The PDK used here is IHP SG13G2 with a modified .lib file: the timing, capacitance and power values were changed, while the .lef, .gds and wire RC files are unchanged. All results below are for the modified .lib, and differ from what the original PDK gives.

===== src/rtl/snn_param_loader.sv =====
// snn_param_loader: serial (SPI mode 0) front-end that loads the SNN parameter
// memory. Host pins are synchronized to clk, words are assembled MSB-first and
// written through the memory write port at an auto-incrementing address.
// The first word of each frame is the start address; every later word is data.

module snn_param_loader #(
  parameter int M = 162,
  parameter int N = 8,
  localparam int AW = $clog2(M)
) (
  input  logic          clk,
  input  logic          reset,
  input  logic          sclk,
  input  logic          mosi,
  input  logic          cs_n,
  output logic [AW-1:0] mem_addr,
  output logic [N-1:0]  mem_data,
  output logic          mem_write_enable,
  output logic          frame_done,
  output logic          overflow,
  output logic          busy
);

  localparam int CW = $clog2(N);
  localparam logic [CW-1:0] LAST_BIT = CW'(N - 1);

  // The pointer is one bit wider than the address so that it can sit at M
  // (or above) when M is a power of two, instead of wrapping back to 0.
  localparam logic [AW:0] M_LIM = M[AW:0];

  localparam logic [1:0] IDLE = 2'd0;
  localparam logic [1:0] ADDR = 2'd1;
  localparam logic [1:0] DATA = 2'd2;

  logic          sclk_s1, sclk_s2, sclk_s3;
  logic          mosi_s1, mosi_s2;
  logic          cs_s1, cs_s2;
  logic          sclk_rise;
  logic [1:0]    state;
  logic [CW-1:0] bit_cnt;
  logic [N-2:0]  shift_reg;
  logic [N-1:0]  word;
  logic [AW:0]   ptr;
  logic          wrote_any;

  // Bring the asynchronous host pins into the clk domain; cs_n idles high.
  always_ff @(posedge clk or posedge reset) begin
    if (reset) begin
      sclk_s1 <= 1'b0;
      sclk_s2 <= 1'b0;
      sclk_s3 <= 1'b0;
      mosi_s1 <= 1'b0;
      mosi_s2 <= 1'b0;
      cs_s1   <= 1'b1;
      cs_s2   <= 1'b1;
    end else begin
      sclk_s1 <= sclk;
      sclk_s2 <= sclk_s1;
      sclk_s3 <= sclk_s2;
      mosi_s1 <= mosi;
      mosi_s2 <= mosi_s1;
      cs_s1   <= cs_n;
      cs_s2   <= cs_s1;
    end
  end

  // Rising sclk edge and the word as it would look with the current bit added.
  always_comb begin
    sclk_rise = sclk_s2 & ~sclk_s3;
    word      = {shift_reg, mosi_s2};
  end

  // Frame sequencing, word assembly and the memory write port.
  always_ff @(posedge clk or posedge reset) begin
    if (reset) begin
      state            <= IDLE;
      bit_cnt          <= '0;
      shift_reg        <= '0;
      ptr              <= '0;
      wrote_any        <= 1'b0;
      mem_addr         <= '0;
      mem_data         <= '0;
      mem_write_enable <= 1'b0;
      frame_done       <= 1'b0;
      overflow         <= 1'b0;
      busy             <= 1'b0;
    end else begin
      mem_write_enable <= 1'b0;
      frame_done       <= 1'b0;
      case (state)
        IDLE: begin
          bit_cnt <= '0;
          if (!cs_s2) begin
            state     <= ADDR;
            busy      <= 1'b1;
            overflow  <= 1'b0;
            wrote_any <= 1'b0;
          end
        end
        default: begin
          if (cs_s2) begin
            // Frame ended: any partial word is simply dropped.
            state      <= IDLE;
            busy       <= 1'b0;
            bit_cnt    <= '0;
            frame_done <= wrote_any;
          end else if (sclk_rise) begin
            shift_reg <= word[N-2:0];
            if (bit_cnt == LAST_BIT) begin
              bit_cnt <= '0;
              if (state == ADDR) begin
                ptr   <= {1'b0, word[AW-1:0]};
                state <= DATA;
              end else if (ptr < M_LIM) begin
                mem_addr         <= ptr[AW-1:0];
                mem_data         <= word;
                mem_write_enable <= 1'b1;
                wrote_any        <= 1'b1;
                ptr              <= ptr + 1'b1;
              end else begin
                overflow <= 1'b1;
              end
            end else begin
              bit_cnt <= bit_cnt + 1'b1;
            end
          end
        end
      endcase
    end
  end

endmodule


===== config.mk =====
export PLATFORM = ihp-sg13g2
export DESIGN_NAME = snn_param_loader
export DESIGN_NICKNAME = d
export VERILOG_FILES = /design/src/rtl/snn_param_loader.sv
export SDC_FILE = /design/constraint.sdc
export NUM_CORES = 1
export LEC_CHECK = 0
export ABC_CLOCK_PERIOD_IN_PS = 1500
export BUFFER_PORTS_ARGS = -buffer_cell sg13g2_buf_2
export CAP_MARGIN = 10
export CORE_ASPECT_RATIO = 1.25
export CORE_MARGIN = 20
export CORE_UTILIZATION = 25
export CTS_CLUSTER_SIZE = 6
export DETAILED_ROUTE_END_ITERATION = 16
export LIB_FILES = /design/modified/sg13g2_stdcell_typ_1p20V_25C.lib
export SLEW_MARGIN = 20
export SYNTH_ARGS = -nofsm -noshare
export SYNTH_HDL_FRONTEND = slang
export SYNTH_SLANG_ARGS = --single-unit
export TNS_END_PERCENT = 5

===== constraint.sdc =====
create_clock -name clk -period 1.5 [get_ports clk]
set_clock_uncertainty 0.05 [all_clocks]
set_input_delay 0.15 -clock clk [delete_from_list [all_inputs] [get_ports clk]]
set_output_delay 0.15 -clock clk [all_outputs]
set_load 0.02 [all_outputs]

===== ihp-sg13g2_excerpts/config.mk =====
# Excerpt of ihp-sg13g2/config.mk
# The design's config.mk overrides what is set with ?=.
export DONT_USE_CELLS += \
sg13g2_lgcp_1 \
sg13g2_sighold \
sg13g2_slgcp_1 \
sg13g2_dfrbp_2
export MIN_ROUTING_LAYER    ?= Metal2
export MAX_ROUTING_LAYER    ?= Metal5

===== ihp-sg13g2_excerpts/tech.lef =====
# Excerpt of ihp-sg13g2/lef/sg13g2_tech.lef
LAYER Metal1
  TYPE ROUTING ;
  DIRECTION HORIZONTAL ;
  PITCH 0.42 ;
  WIDTH 0.16 ;
END Metal1
LAYER Metal2
  TYPE ROUTING ;
  DIRECTION VERTICAL ;
  PITCH 0.48 ;
  WIDTH 0.20 ;
END Metal2
LAYER Metal3
  TYPE ROUTING ;
  DIRECTION HORIZONTAL ;
  PITCH 0.42 ;
  WIDTH 0.20 ;
END Metal3
LAYER Metal4
  TYPE ROUTING ;
  DIRECTION VERTICAL ;
  PITCH 0.48 ;
  WIDTH 0.20 ;
END Metal4
LAYER Metal5
  TYPE ROUTING ;
  DIRECTION HORIZONTAL ;
  PITCH 0.42 ;
  WIDTH 0.20 ;
END Metal5
# Excerpt of ihp-sg13g2/lef/sg13g2_stdcell.lef
SITE CoreSite
  CLASS CORE ;
  SIZE 0.48 BY 3.78 ;
END CoreSite

===== ihp-sg13g2_excerpts/setRC.tcl =====
# Excerpt of ihp-sg13g2/setRC.tcl
# kohm/um and pF/um, for estimates until the routed wires are extracted.
set_layer_rc -layer Metal2 -resistance 2.53519E-03 -capacitance 1.69121E-04
set_layer_rc -layer Metal3 -resistance 1.54329E-03 -capacitance 1.82832E-04
set_layer_rc -layer Metal4 -resistance 6.31424E-04 -capacitance 1.66454E-04
set_layer_rc -layer Metal5 -resistance 6.84051E-04 -capacitance 8.57431E-05
set_wire_rc -signal -resistance 2.07259E-03 -capacitance 1.73072E-04
set_wire_rc -clock -resistance 2.48603E-03 -capacitance 1.44812E-04

===== ihp-sg13g2_excerpts/modified/cells.lib =====
/* modified .lib (not the original values) */
/* Excerpt of the modified library that the flow read. It holds, for a selection of cell families,
   the type with the most instances after synthesis of the first run. It also covers part of the
   worst setup path after synthesis of the first run. Some of that path's arcs have their delay
   table, with only the index points near the path's slews and loads. Where several tables fit an
   arc's edges, the slowest sets its delay; tables that set no delay on this path are left out.
   Further tables are examples, with their first few index points only. Other cells, attributes and
   tables are omitted. */
/* /design/modified/sg13g2_stdcell_typ_1p20V_25C.lib (modified) */
library (sg13g2_stdcell_typ_1p20V_25C) {
  delay_model : table_lookup;
  capacitive_load_unit (1,pf);
  leakage_power_unit : "1pW";
  time_unit : "1ns";
  voltage_unit : "1V";
  nom_voltage : 1.2;
  power_lut_template (POWER_7x7ds1) {
    variable_1 : input_transition_time;
    variable_2 : total_output_net_capacitance;
  }
  lu_table_template (TIMING_DELAY_7x7ds1) {
    variable_1 : input_net_transition;
    variable_2 : total_output_net_capacitance;
  }
  power_lut_template (passive_POWER_7x1ds1) {
    variable_1 : input_transition_time;
  }
  cell (sg13g2_a21oi_1) {
    area : 9.072;
    cell_leakage_power : 107.608;
    pin (Y) {
      direction : "output";
      function : "!((A1*A2)+B1)";
    }
    pin (A1) {
      direction : "input";
      capacitance : 0.00274267;
    }
    pin (A2) {
      direction : "input";
      capacitance : 0.00277504;
    }
    pin (B1) {
      direction : "input";
      capacitance : 0.00261924;
    }
  }
  cell (sg13g2_a221oi_1) {
    area : 14.5152;
    pin (Y) {
      direction : "output";
      function : "!((A1*A2)+(B1*B2)+C1)";
      timing () {
        related_pin : "B1";
        timing_sense : negative_unate;
        timing_type : combinational;
        when : "(A1 * !A2 * B2 * !C1)";
        cell_rise (TIMING_DELAY_7x7ds1) {
          index_1 ("0.0186, 0.0966, 0.174");
          index_2 ("0.001, 0.0234");
          values ( \
            "0.0944812, 0.29327", \
            "0.120884, 0.32269", \
            "0.14017, 0.348398" \
          );
        }
      }
    }
    pin (A1) {
      direction : "input";
      capacitance : 0.00269956;
    }
    pin (A2) {
      direction : "input";
      capacitance : 0.00273225;
    }
    pin (B1) {
      direction : "input";
      capacitance : 0.00266132;
    }
    pin (B2) {
      direction : "input";
      capacitance : 0.00274874;
    }
    pin (C1) {
      direction : "input";
      capacitance : 0.00259887;
    }
  }
  cell (sg13g2_and2_1) {
    area : 9.072;
    cell_leakage_power : 77.0616;
    pin (X) {
      direction : "output";
      function : "(A*B)";
      timing () {
        related_pin : "A";
        timing_sense : positive_unate;
        timing_type : combinational;
        cell_rise (TIMING_DELAY_7x7ds1) {
          index_1 ("0.0186, 0.0966");
          index_2 ("0.001, 0.0234, 0.039");
          values ( \
            "0.0729272, 0.14859, 0.196664", \
            "0.108336, 0.18507, 0.233059" \
          );
        }
      }
    }
    pin (A) {
      direction : "input";
      capacitance : 0.00279682;
    }
    pin (B) {
      direction : "input";
      capacitance : 0.00278973;
    }
  }
  cell (sg13g2_buf_1) {
    area : 7.2576;
    cell_leakage_power : 57.3648;
    pin (X) {
      direction : "output";
      function : "A";
    }
    pin (A) {
      direction : "input";
      capacitance : 0.002535;
    }
  }
  cell (sg13g2_buf_16) {
    area : 45.36;
    pin (X) {
      direction : "output";
      function : "A";
      timing () {
        related_pin : "A";
        timing_sense : positive_unate;
        timing_type : combinational;
        cell_fall (TIMING_DELAY_7x7ds1) {
          index_1 ("0.0186, 0.0966, 0.174");
          index_2 ("0.001, 0.3744");
          values ( \
            "0.0612292, 0.125673", \
            "0.0971523, 0.162851", \
            "0.121004, 0.188683" \
          );
        }
      }
    }
    pin (A) {
      direction : "input";
      capacitance : 0.0190959;
    }
  }
  cell (sg13g2_buf_8) {
    area : 23.5872;
    pin (X) {
      direction : "output";
      function : "A";
      timing () {
        related_pin : "A";
        timing_sense : positive_unate;
        timing_type : combinational;
        cell_fall (TIMING_DELAY_7x7ds1) {
          index_1 ("0.0186, 0.0966, 0.174");
          index_2 ("0.001, 0.1872");
          values ( \
            "0.0611496, 0.124726", \
            "0.0971921, 0.161942", \
            "0.121189, 0.188038" \
          );
        }
      }
    }
    pin (A) {
      direction : "input";
      capacitance : 0.00959367;
    }
  }
  cell (sg13g2_dfrbpq_1) {
    area : 48.9888;
    cell_leakage_power : 454.359;
    pin (Q) {
      direction : "output";
      function : "IQ";
      timing () {
        related_pin : "CLK";
        timing_sense : non_unate;
        timing_type : rising_edge;
        cell_fall (TIMING_DELAY_7x7ds1) {
          index_1 ("0.0186, 0.0966, 0.174");
          index_2 ("0.001, 0.0234");
          values ( \
            "0.132685, 0.179841", \
            "0.165029, 0.212294", \
            "0.186772, 0.234012" \
          );
        }
      }
    }
    pin (CLK) {
      direction : "input";
      capacitance : 0.0026312;
      internal_power () {
        rise_power (passive_POWER_7x1ds1) {
          index_1 ("0.0186, 0.0966, 0.174");
          values ( \
            "0.0079537, 0.00767556, 0.00769457" \
          );
        }
      }
    }
    pin (D) {
      direction : "input";
      capacitance : 0.00134864;
    }
    pin (RESET_B) {
      direction : "input";
      capacitance : 0.00483233;
    }
    ff (IQ,IQN) {
      clear : "RESET_B'";
      clocked_on : "CLK";
      next_state : "D";
    }
  }
  cell (sg13g2_inv_1) {
    area : 5.4432;
    cell_leakage_power : 43.4722;
    pin (Y) {
      direction : "output";
      function : "!(A)";
      timing () {
        related_pin : "A";
        timing_sense : negative_unate;
        timing_type : combinational;
        cell_rise (TIMING_DELAY_7x7ds1) {
          index_1 ("0.0186, 0.0966, 0.174");
          index_2 ("0.001, 0.0234, 0.039");
          values ( \
            "0.0213873, 0.0882928, 0.133262", \
            "0.0414267, 0.132474, 0.179236", \
            "0.0514377, 0.167471, 0.219686" \
          );
        }
      }
    }
    pin (A) {
      direction : "input";
      capacitance : 0.00364166;
    }
  }
  cell (sg13g2_mux2_1) {
    area : 18.144;
    cell_leakage_power : 155.194;
    pin (X) {
      direction : "output";
      function : "(!S*A0)+(S*A1)";
      timing () {
        related_pin : "S";
        timing_sense : negative_unate;
        timing_type : combinational;
        when : "(A0 * !A1)";
        cell_rise (TIMING_DELAY_7x7ds1) {
          index_1 ("0.0186, 0.0966");
          index_2 ("0.001, 0.0234");
          values ( \
            "0.0878271, 0.140451", \
            "0.113136, 0.165839" \
          );
        }
      }
      internal_power () {
        related_pin : "S";
        rise_power (POWER_7x7ds1) {
          index_1 ("0.0186, 0.0966, 0.174");
          index_2 ("0.001, 0.0234");
          values ( \
            "0.00934907, 0.00974109", \
            "0.00925499, 0.00962713", \
            "0.00922286, 0.00952207" \
          );
        }
      }
    }
    pin (A0) {
      direction : "input";
      capacitance : 0.00269713;
    }
    pin (A1) {
      direction : "input";
      capacitance : 0.00279807;
    }
    pin (S) {
      direction : "input";
      capacitance : 0.0048988;
    }
  }
  cell (sg13g2_nand2_2) {
    area : 10.8864;
    pin (Y) {
      direction : "output";
      function : "!(A*B)";
      timing () {
        related_pin : "B";
        timing_sense : negative_unate;
        timing_type : combinational;
        cell_fall (TIMING_DELAY_7x7ds1) {
          index_1 ("0.174, 0.3294");
          index_2 ("0.001, 0.0468, 0.078");
          values ( \
            "0.0686045, 0.195652, 0.263797", \
            "0.0848146, 0.245896, 0.322221" \
          );
        }
      }
    }
    pin (A) {
      direction : "input";
      capacitance : 0.00559162;
    }
    pin (B) {
      direction : "input";
      capacitance : 0.00571313;
    }
  }
  cell (sg13g2_nand3_1) {
    area : 9.072;
    cell_leakage_power : 56.6701;
    pin (Y) {
      direction : "output";
      function : "!(A*B*C)";
    }
    pin (A) {
      direction : "input";
      capacitance : 0.00287977;
    }
    pin (B) {
      direction : "input";
      capacitance : 0.00300949;
    }
    pin (C) {
      direction : "input";
      capacitance : 0.00297917;
    }
  }
  cell (sg13g2_nor2_1) {
    area : 7.2576;
    cell_leakage_power : 94.5328;
    pin (Y) {
      direction : "output";
      function : "!(A+B)";
      timing () {
        related_pin : "A";
        timing_sense : negative_unate;
        timing_type : combinational;
        cell_rise (TIMING_DELAY_7x7ds1) {
          index_1 ("0.0186, 0.0966");
          index_2 ("0.001, 0.0234");
          values ( \
            "0.04027, 0.166", \
            "0.0629862, 0.195878" \
          );
        }
      }
      internal_power () {
        related_pin : "B";
        rise_power (POWER_7x7ds1) {
          index_1 ("0.0186, 0.0966, 0.174");
          index_2 ("0.001, 0.0234");
          values ( \
            "0.00182498, 0.00216632", \
            "0.00175682, 0.00195938", \
            "0.00188272, 0.00194131" \
          );
        }
      }
    }
    pin (A) {
      direction : "input";
      capacitance : 0.00255417;
    }
    pin (B) {
      direction : "input";
      capacitance : 0.00245201;
    }
  }
  cell (sg13g2_o21ai_1) {
    area : 9.072;
    cell_leakage_power : 93.7136;
    pin (Y) {
      direction : "output";
      function : "!((A1+A2)*B1)";
      timing () {
        related_pin : "A1";
        timing_sense : negative_unate;
        timing_type : combinational;
        cell_rise (TIMING_DELAY_7x7ds1) {
          index_1 ("0.0186, 0.0966, 0.174");
          index_2 ("0.001, 0.0234, 0.039");
          values ( \
            "0.0501311, 0.16772, 0.248238", \
            "0.0715112, 0.192024, 0.272754", \
            "0.085413, 0.212824, 0.293849" \
          );
        }
      }
    }
    pin (A1) {
      direction : "input";
      capacitance : 0.00401214;
    }
    pin (A2) {
      direction : "input";
      capacitance : 0.00397531;
    }
    pin (B1) {
      direction : "input";
      capacitance : 0.00381946;
    }
  }
  cell (sg13g2_or4_1) {
    area : 14.5152;
    cell_leakage_power : 74.4654;
    pin (X) {
      direction : "output";
      function : "(A+B+C+D)";
      timing () {
        related_pin : "B";
        timing_sense : positive_unate;
        timing_type : combinational;
        cell_fall (TIMING_DELAY_7x7ds1) {
          index_1 ("0.0186, 0.0966, 0.174");
          index_2 ("0.001, 0.0234");
          values ( \
            "0.163192, 0.241432", \
            "0.187066, 0.265447", \
            "0.204891, 0.283821" \
          );
        }
      }
    }
    pin (A) {
      direction : "input";
      capacitance : 0.00225143;
    }
    pin (B) {
      direction : "input";
      capacitance : 0.00217252;
    }
    pin (C) {
      direction : "input";
      capacitance : 0.00214402;
    }
    pin (D) {
      direction : "input";
      capacitance : 0.00207259;
    }
  }
  cell (sg13g2_xor2_1) {
    area : 14.5152;
    cell_leakage_power : 170.032;
    pin (X) {
      direction : "output";
      function : "(A^B)";
      timing () {
        related_pin : "A";
        timing_sense : non_unate;
        timing_type : combinational;
        cell_rise (TIMING_DELAY_7x7ds1) {
          index_1 ("0.0186, 0.0966");
          index_2 ("0.001, 0.0234, 0.039");
          values ( \
            "0.0364102, 0.118214, 0.17424", \
            "0.0541506, 0.138736, 0.194945" \
          );
        }
      }
    }
    pin (A) {
      direction : "input";
      capacitance : 0.00494093;
    }
    pin (B) {
      direction : "input";
      capacitance : 0.00441662;
    }
  }
}

(results with the modified .lib)
**Use of the excerpt's cells after synthesis of the first run**

Cells by type:

| library cell | count | area of all instances (µm²) |
|---|---|---|
| dfrbpq_1 | 49 | 2400.5 |
| mux2_1 | 15 | 272.2 |
| nor2_1 | 12 | 87.1 |
| o21ai_1 | 9 | 81.6 |
| a21oi_1 | 8 | 72.6 |
| inv_1 | 7 | 38.1 |
| nand3_1 | 6 | 54.4 |
| and2_1 | 4 | 36.3 |
| buf_1 | 3 | 21.8 |
| buf_8 | 2 | 47.2 |
| a221oi_1 | 2 | 29.0 |
| or4_1 | 2 | 29.0 |
| xor2_1 | 2 | 29.0 |
| buf_16 | 1 | 45.4 |
| nand2_2 | 1 | 10.9 |
| other types (17) | 50 | 591.3 |
| total | 173 | 3846.3 |

**Slew, load and delay along the worst setup path after synthesis of the first run**

OpenSTA, ideal clock, no wires.

- Path kind: register to register
- Clock arrival at the launching flip-flop: 0.0000 ns

Arcs:

| library cell | arc | transitions | input transition (ns) | load capacitance (pF) | cell delay (ns) |
|---|---|---|---|---|---|
| dfrbpq_1 | CLK->Q | rise->fall | 0.0000 | 0.0147 | 0.1538 |
| or4_1 | B->X | fall->fall | 0.0463 | 0.0079 | 0.1957 |
| a221oi_1 | B1->Y | fall->rise | 0.0519 | 0.0153 | 0.2338 |
| nand2_2 | B->Y | rise->fall | 0.2553 | 0.0094 | 0.1038 |
| buf_8 | A->X | fall->fall | 0.0653 | 0.0527 | 0.1006 |
| buf_16 | A->X | fall->fall | 0.0353 | 0.0466 | 0.0768 |
| mux2_1 | S->X | fall->rise | 0.0244 | 0.0013 | 0.0905 |

- Arrival time: 0.9550 ns
- Data required time: 1.3501 ns
- Path slack: 0.3951 ns

(results with the modified .lib)
==> results by group, run 1 <==
Status
  • Status: completed

Power
  • Total power: 1950 uW
  • PD cells: 449 nW/um2
  • Static Leak: 0.501 uW
  • Peak supply drop: 0.00222 V

Layout
  • N_diodes: 0
  • Finished Cell Area: 4340 um2
  • Area Overhead vs Synth: 12.9%
  • Layout cell share with drive strength beyond 1: 23.5%
  • Filler instances: 973
  • Top Registers: ptr x9, mem_addr x8, mem_data x8
  • Top reg by flops: ptr
  • Post-layout nets: 230
  • Max reg flops: 9

Logic synthesis
  • Yosys cell types: 32
  • Simple-Gate Fraction of Synth Area: 14.3%
  • Ys Warns: 1
  • Mapped Cells: 173
  • Synth Register Bits: 49
  • Largest family of logic cells by synthesized area: simple AND/OR/NAND/NOR gates
  • Net Count, Synth: 178
  • Post-synthesis sequential area ratio: 62.4%
  • XOR/XNOR Fraction of Synth Area: 1.13%
  • Compound-Gate Fraction of Synth Area: 7.50%
  • Mean Syn Cell Area: 22.2 um2
  • Post-Syn Area: 3850 um2
  • Mux contribution to synthesized area: 10.7%

Floorplanning
  • Starting Density: 26.3%
  • Die Ht: 179 um
  • Chip width: 151 um
  • Core Region: 14600 um2
  • Well Taps: 0
  • # IOs: 25
  • Row count: 35
  • Die footprint: 27000 um2

Run
  • Max_cap viols: 0

Place
  • GPL Wtd Cong: 0.493
  • Dpl cell area: 4100 um2
  • PortBufs: 24
  • DP HPWL: 4.61 mm

Worst setup path
  • Crit path kind: flip-flop to flip-flop
  • Endpoint class of the critical path: flip-flop
  • Terminus of the critical flop-to-flop path: mem_data[4]
  • CP Data Arrival Time: 1.42 ns
  • CP required: 1.58 ns
  • Flop2flop setup slack: 0.16 ns
  • R2r startpoint: ptr[2]
  • Cells on worst reg2reg path: 5
  • Crit Path Max Fanout: 7
  • Startpoint types: flip-flop

Timing
  • Number of setup violations in the final report: 0
  • Final Hold Vio Count: 0
  • RSZ-0062 raised after global routing: false
  • Max-fanout violation count: 0
  • Final min period: 1.34 ns
  • Max frequency: 0.747 GHz
  • Tightest Pin Transition: 0.316 ns
  • Worst hold slack: 0.118 ns
  • Pins Over Slew Limit: 0
  • Rel. slew slack: 87.4%
  • Tcrit/Tclk final: 89.2%
  • Setup TNS: 0 ns

Global routing
  • Grt ovf: 0
  • Vias in the first global route: 1444
  • Global-route wire length before repair: 9.60 mm
  • Total track usage: 3.33%
  • Initial antenna violation count: 0
  • Largest net degree at the start of global routing: 9

Clocking
  • Clk sinks: 49
  • Longest Clk Path Bufs: 2
  • Worst-path clk slew: 0.04 ns
  • CTS buffer count: 9
  • Post-CTS sizing: 0
  • Setup bufs post-CTS: 0
  • CTS tree: built
  • Clk Latency, worst-skew pair: 0.22 ns
  • Clock Tree Root: buf_4
  • H-tree Lvls: 3

Route
  • Iter 0 DRT Violations: 31
  • Final antenna-violating net count: 0
  • WL Metal3: 2.76 mm
  • WL/cell: 26.5 um
  • Top Layer Used: Metal4
  • WL Metal2: 3.27 mm
  • DR vias: 1409
  • DRC viols: 0
  • WL final: 6.10 mm
  • Vias per inst: 6.13
  • DRT Pass-1 Iters: 4
  • DR WL Metal4: 64 um

Hold path
  • Min-delay src: cs_s1
  • Hold Crit Class: flip-flop to flip-flop
  • Hold EP: cs_s2
  • Worst hold stages: 0
## cells by family (layout without fill, tap and decap cells)
logic type | count (synthesis) | after routing
simple gates | 58 | 58
flops | 49 | 49
xor+xnor | 3 | 3
buf+inv | 13 | 70
compound gates | 28 | 28
mux | 22 | 22
## cells in the mapped netlist
master | instances | area share [%]
buf_1 | 3 | 0.57
nor4_1 | 1 | 0.28
nor2b_1 | 5 | 1.2
nand2_2 | 1 | 0.28
and4_1 | 2 | 0.75
a21oi_1 | 8 | 1.9
xnor2_1 | 1 | 0.38
a221oi_1 | 2 | 0.75
nor2_2 | 1 | 0.28
and3_1 | 1 | 0.33
or4_1 | 2 | 0.75
buf_16 | 1 | 1.2
xor2_1 | 2 | 0.75
and4_2 | 1 | 0.42
mux2_1 | 15 | 7.1
a22oi_1 | 5 | 1.4
nand2_1 | 5 | 0.94
nand3b_1 | 1 | 0.33
nand4_1 | 4 | 1.1
o21ai_1 | 9 | 2.1
inv_1 | 7 | 0.99
buf_8 | 2 | 1.2
nor2_1 | 12 | 2.3
nor3_1 | 5 | 1.2
nand2b_2 | 1 | 0.38
mux2_2 | 7 | 3.6
nand3_1 | 6 | 1.4
a21o_1 | 4 | 1.3
dfrbpq_1 | 49 | 62
or2_1 | 1 | 0.24
nand2b_1 | 5 | 1.2
and2_1 | 4 | 0.94
## worst max-delay path by stage
stage	from	endpoint	slack, ns	cells past startpoint
floorplan	reset	bit_cnt[0]	0.30	1
global placement	ptr[2]	mem_data[2]	0.24	5
detailed placement	ptr[2]	mem_data[0]	0.18	5
CTS	ptr[2]	mem_data[2]	0.16	5
global route	ptr[2]	mem_data[3]	0.07	5
finish	ptr[2]	mem_data[4]	0.16	5
## through the flow
| stage | worst slack (ns) | instances | util [%] |
|---|---|---|---|
| after global placement | 0.243 | 211 | 28.1 |
| after floorplan | 0.296 | 173 | - |
| after detailed placement | 0.182 | 211 | 28.1 |
| after CTS | 0.164 | 230 | 29.7 |
| final | 0.162 | 230 | 29.7 |
| after global routing | 0.0659 | 230 | 29.7 |
## where the power goes
part	total [uW]	internal, uW	switching [uW]
Combinational	80.8	43.5	37.3
Sequential	1360	1320	39.5
Clock	515	247	267
Total	1950	1610	344
## cell type report
class / instances / area (um2) / share of cell area, %
Timing Repair Buffer: 47 / 417 / 9.61
Sequential cell: 49 / 2400 / 55.3
Inverter: 7 / 38.1 / 0.877
Clock buffer: 16 / 194 / 4.47
Multi-Input combinational cell: 111 / 1290 / 29.8
## timing repair
action	in CTS	in global routing
endpoints found under the setup margin	0	0
hold buffers	3	0
hold endpoints to repair	3	0
## worst max-delay path, cell delays in order, from the launching register on
cell and delay (ns):
dfrbpq_1 0.19, or4_1 0.21, a221oi_1 0.29, nand2_2 0.21
buf_2 0.18, mux2_1 0.12
## layer usage
metal	global-route usage [%]	vias to the layer above
Metal3	5.45	16
Metal1	-	766
Metal5	0	-
Metal2	8.14	627
Metal4	0	0
## cells in the final DEF (no fill, tap or decap), drive strengths merged, types with 6 or more instances in the layout
master	count
inv	7
nand2b	6
a21oi	8
nor2	13
o21ai	9
nand2	6
buf	60
mux2	22
dfrbpq	49
nand3	6
No activity file was read; power rests on OpenSTA's default activity.
==> run 2, diff against run 1 <==
--- a/config.mk
+++ b/config.mk
@@ -16,2 +16,3 @@
 export LIB_FILES = /design/modified/sg13g2_stdcell_typ_1p20V_25C.lib
+export REMOVE_ABC_BUFFERS = 1
 export SLEW_MARGIN = 20
==> constraint.sdc (replaced) <==
create_clock -name clk -period 1.5 [get_ports clk]
set_clock_uncertainty 0.05 [all_clocks]
set_input_delay 0.3 -clock clk [delete_from_list [all_inputs] [get_ports clk]]
set_output_delay 0.3 -clock clk [all_outputs]
set_load 0.02 [all_outputs]
(results with the modified .lib)
==> run 2 against run 1 <==
  * Utilization is 0.55 points lower
  * Sequential share of layout area is 1.0 points higher
  * Cell count is 3.9% lower
  * Sequential power hardly changed
  * Sequential cell count stayed put
  * Critical path depth stayed put
  * Fmax is 2.7% higher
  * First-iteration DRC count is 81% higher
  * Largest power group unchanged
  * Non-clock buffer count is 9 lower
  * Die area stayed put
==> results by group, run 2 (same netlist as run 1, synthesis figures left out) <==
Layout
  • Register area: 2400 um2
  • Finished Cell Area: 4260 um2
  • Most common cell after layout, fill and taps aside: dfrbpq_1
  • Max reg flops: 9
  • Top Registers: ptr x9, mem_addr x8, mem_data x8
  • Area Overhead vs Synth: 10.8%
  • Most frequent cells in the layout: dfrbpq_1, buf_2, mux2_1
  • Top reg by flops: ptr
  • Filler instances: 972
  • Non-Filler Instances: 221
  • N_diodes: 0
  • Post-layout nets: 221
  • Layout cell share with drive strength beyond 1: 24.0%
  • Multi-input gate area: 1290 um2

Timing
  • Number of setup violations in the final report: 0
  • Rel. slew slack: 83.2%
  • Setup TNS: 0 ns
  • Final Hold Vio Count: 0
  • Tightest Pin Transition: 0.421 ns
  • Max frequency: 0.768 GHz
  • Max-fanout violation count: 0
  • Pins Over Slew Limit: 0
  • Final min period: 1.30 ns
  • RSZ-0062 raised after global routing: false
  • Tcrit/Tclk final: 86.8%

Power
  • Clock share of power: 26.8%
  • Static Leak: 0.505 uW
  • Int Pwr: 1600 uW
  • Reg power frac: 69.3%
  • Psw: 351 uW
  • Combinational power share: 3.9%
  • Switching share of power: 18.0%
  • PD cells: 459 nW/um2
  • Peak supply drop: 0.00345 V

Route
  • WL/cell: 27.2 um
  • DR vias: 1389
  • Iter 0 DRT Violations: 56
  • WL final: 6.01 mm
  • DRT Pass-1 Iters: 4
  • WL Metal3: 2.58 mm
  • Final antenna-violating net count: 0
  • Vias per inst: 6.29
  • DR WL Metal4: 70 um
  • DRC viols: 0
  • WL Metal2: 3.35 mm

Worst setup path
  • WP depth: 5
  • Cells on worst reg2reg path: 5
  • Crit Path Max Fanout: 8
  • R2r startpoint: ptr[2]
  • Endpoint class of the critical path: flip-flop
  • CP Data Arrival Time: 1.38 ns
  • Startpoint types: flip-flop
  • CP bufs+invs: 1
  • CP cell instances: or4_1 > a221oi_1 > nand2_2 > buf_1 > mux2_1
  • Crit path kind: flip-flop to flip-flop
  • Max incr delay on CP: 0.28 ns
  • Critical-path top delay cell: a221oi_1
  • CP top delay family: simple AND/OR/NAND/NOR gates
  • Critical Path Source: ptr[2]
  • CP required: 1.58 ns

Floorplanning
  • Starting Density: 26.3%
  • # IOs: 25
  • Core Region: 14600 um2
  • Die Ht: 179 um
  • Well Taps: 0
  • Row count: 35
  • Chip width: 151 um
  • Die footprint: 27000 um2

Clocking
  • Clk Latency, worst-skew pair: 0.23 ns
  • Worst-path clk slew: 0.05 ns
  • Clk sinks: 49
  • H-tree Lvls: 3
  • Setup bufs post-CTS: 0
  • Clock Tree Root: buf_4
  • CTS buffer count: 9
  • Hold buffers post-CTS: 0
  • Longest Clk Path Bufs: 2
  • CTS tree: built
  • Post-CTS sizing: 0

Place
  • PortBufs: 24
  • GPL Wtd Cong: 0.475
  • Dpl cells: 205
  • Dpl cell area: 4070 um2
  • DP HPWL: 4.59 mm

Hold path
  • Worst hold stages: 1
  • Hold Crit Class: input pin to flip-flop
  • Min-delay src: sclk

Run
  • Max_cap viols: 0

Global routing
  • Grt ovf: 0
  • Total track usage: 3.25%
  • Global-route wire length before repair: 9.21 mm
  • Initial antenna violation count: 0
  • Largest net degree at the start of global routing: 9
  • Vias in the first global route: 1400

Status
  • Status: completed
## run 2: changes by cell type in the layout (fill, tap and decap cells not counted), sizes merged
cell,previous run,this run
buf,60,54
dlygate4sd3,3,0
## run 2: metal layers
metal	part of all wire [%]	track usage, %	vias to the layer above
Metal5	0	0	-
Metal4	1.2	0	0
Metal3	43	5.13	17
Metal2	56	8.21	625
Metal1	-	-	747
## run 2: layout make-up
cell class	instances	area share [%]
clock buffer	16	4.55
multi-input combinational	111	30.3
sequential	49	56.3
inverter	7	0.894
timing repair buffer	38	7.91
## run 2: final timing paths
check / endpoint / slack [ns]
setup / recovery: mem_data[5] / 0.20
hold / removal: sclk_s1 / 0.1
setup reg to reg: mem_data[5] / 0.20
hold reg to reg: sclk_s2 / 0.12
max in group asynchronous: mem_data[6] / 0.67
min in group asynchronous: sclk_s1 / 0.40
## run 2: metrics by stage
stage               util (%)  total power (uW)  setup WS (ns)  hold slack [ns]
finish                  29.2              1960          0.198           0.0952
detailed placement      27.9              1450          0.207            0.108
global placement        27.9              1450          0.218            0.107
floorplan                  -              1420          0.146            0.107
CTS                     29.2              1980          0.182           0.0807
global route            29.2              2040          0.104           0.0647
## run 2: power by group through the flow
stage | clock (uW) | combinational (uW) | sequential [uW]
6_report | 524 | 75.8 | 1360
5_1_grt | 600 | 84.0 | 1360
4_1_cts | 546 | 77.5 | 1360
3_5_place_dp | 0 | 76.9 | 1370
3_3_place_gp | 0 | 75.3 | 1370
2_1_floorplan | 0 | 55.1 | 1360
==> run 3, diff against run 2 <==
MAX_ROUTING_LAYER = Metal4   (was default)
(results with the modified .lib)
==> run 3 against run 2 <==
  * First-iteration DRC count rose by 32%
  * Clock power about the same
  * Fmax grew 0.56%
  * Utilization unchanged
  * Hold slack hardly changed
  * Worst setup slack gained 0.0073 ns
  * Register-to-register slack about the same
  * Sequential share of layout area is the same
  * Clock-buffer cell count unchanged
  * Combinational power about the same
  * Critical endpoint unchanged
  * Highest routed layer unchanged
==> results by group, run 3 (same netlist as run 1, synthesis figures left out) <==
Layout
  • Top reg by flops: ptr
  • Multi-input gate area: 1290 um2
  • Post-layout nets: 221
  • Area Overhead vs Synth: 10.8%
  • Most common cell after layout, fill and taps aside: dfrbpq_1
  • Max reg flops: 9
  • Most frequent cells in the layout: dfrbpq_1, buf_2, mux2_1
  • Register area: 2400 um2
  • Layout cell share with drive strength beyond 1: 24.0%
  • Filler instances: 972
  • Finished Cell Area: 4260 um2
  • Top Registers: ptr x9, mem_addr x8, mem_data x8
  • N_diodes: 0

Global routing
  • Global-route wire length before repair: 9.21 mm
  • Total track usage: 4.50%
  • Initial antenna violation count: 0
  • Grt ovf: 0
  • Largest net degree at the start of global routing: 9
  • Vias in the first global route: 1397

Route
  • DRT Pass-1 Iters: 4
  • WL final: 6.00 mm
  • Final antenna-violating net count: 0
  • Vias per inst: 6.23
  • WL/cell: 27.2 um
  • WL Metal3: 2.56 mm
  • DRC viols: 0
  • WL Metal2: 3.34 mm
  • DR WL Metal4: 105 um
  • Iter 0 DRT Violations: 74
  • DR vias: 1377

Place
  • PortBufs: 24
  • GPL Wtd Cong: 0.584
  • Dpl cell area: 4070 um2
  • DP HPWL: 4.59 mm

Clocking
  • Worst-path clk slew: 0.05 ns
  • Clk Latency, worst-skew pair: 0.23 ns
  • CTS tree: built
  • H-tree Lvls: 3
  • Clk sinks: 49
  • Clock Tree Root: buf_4
  • Hold buffers post-CTS: 0
  • Longest Clk Path Bufs: 2
  • Post-CTS sizing: 0
  • CTS buffer count: 9
  • Setup bufs post-CTS: 0

Timing
  • Pins Over Slew Limit: 0
  • Max-fanout violation count: 0
  • Final Hold Vio Count: 0
  • Tightest Pin Transition: 0.417 ns
  • Setup TNS: 0 ns
  • Rel. slew slack: 83.4%
  • Max frequency: 0.772 GHz
  • Tcrit/Tclk final: 86.3%
  • RSZ-0062 raised after global routing: false
  • Number of setup violations in the final report: 0
  • Final min period: 1.30 ns

Floorplanning
  • Row count: 35
  • Chip width: 151 um
  • Core Region: 14600 um2
  • Die footprint: 27000 um2
  • # IOs: 25
  • Starting Density: 26.3%
  • Well Taps: 0
  • Die Ht: 179 um

Run
  • Max_cap viols: 0

Worst setup path
  • Crit path kind: flip-flop to flip-flop
  • CP top delay family: simple AND/OR/NAND/NOR gates
  • CP bufs+invs: 1
  • Critical-path top delay cell: a221oi_1
  • CP cell instances: or4_1 > a221oi_1 > nand2_2 > buf_1 > mux2_1
  • Endpoint class of the critical path: flip-flop
  • Crit Path Max Fanout: 8
  • Startpoint types: flip-flop
  • CP Data Arrival Time: 1.38 ns
  • Max incr delay on CP: 0.28 ns
  • CP required: 1.58 ns

Status
  • Status: completed

Power
  • PD cells: 459 nW/um2
  • Peak supply drop: 0.00345 V
  • Static Leak: 0.505 uW

Hold path
  • Hold Crit Class: input pin to flip-flop
-- run 3: final timing paths --
path	to	startpoint	slack, ns	cells after the start
min	sclk_s1	sclk	0.09	1
max	mem_data[5]	ptr[2]	0.20	5
min reg2reg	cs_s2	cs_s1	0.12	0
min in group asynchronous	sclk_s1	reset	0.39	2
max reg2reg	mem_data[5]	ptr[2]	0.20	5
max in group asynchronous	mem_data[6]	reset	0.66	4
-- run 3: layout make-up --
cell class              instances  area share [%]
multi-input cells             111            30.3
flip-flops and latches         49            56.3
clock buffers                  16            4.55
inverters                       7           0.894
repair buffers                 38            7.91
-- run 3: routing by layer --
| layer | vias up | share of wire, % | global-route usage, % |
|---|---|---|---|
| Metal3 | 22 | 43 | 5.13 |
| Metal1 | 746 | - | - |
| Metal5 | - | 0 | - |
| Metal2 | 609 | 56 | 8.21 |
| Metal4 | 0 | 1.7 | 0 |
-- run 3: where the power goes --
| group | total, uW | internal, uW | switching (uW) |
|---|---|---|---|
| clock | 526 | 247 | 278 |
| combinational | 75.8 | 40.4 | 35.4 |
| sequential | 1360 | 1320 | 39.9 |
| total | 1960 | 1600 | 354 |
-- run 3: per-stage QoR --
stage          power, uW  std cells  util, %  setup slack, ns  hold WS (ns)
3_5_place_dp        1450        205     27.9            0.207         0.108
2_1_floorplan       1420        167        -            0.146         0.107
6_report            1960        221     29.2            0.205        0.0947
3_3_place_gp        1450        205     27.9            0.218         0.107
4_1_cts             1980        221     29.2            0.182        0.0807
5_1_grt             2040        221     29.2            0.105        0.0646
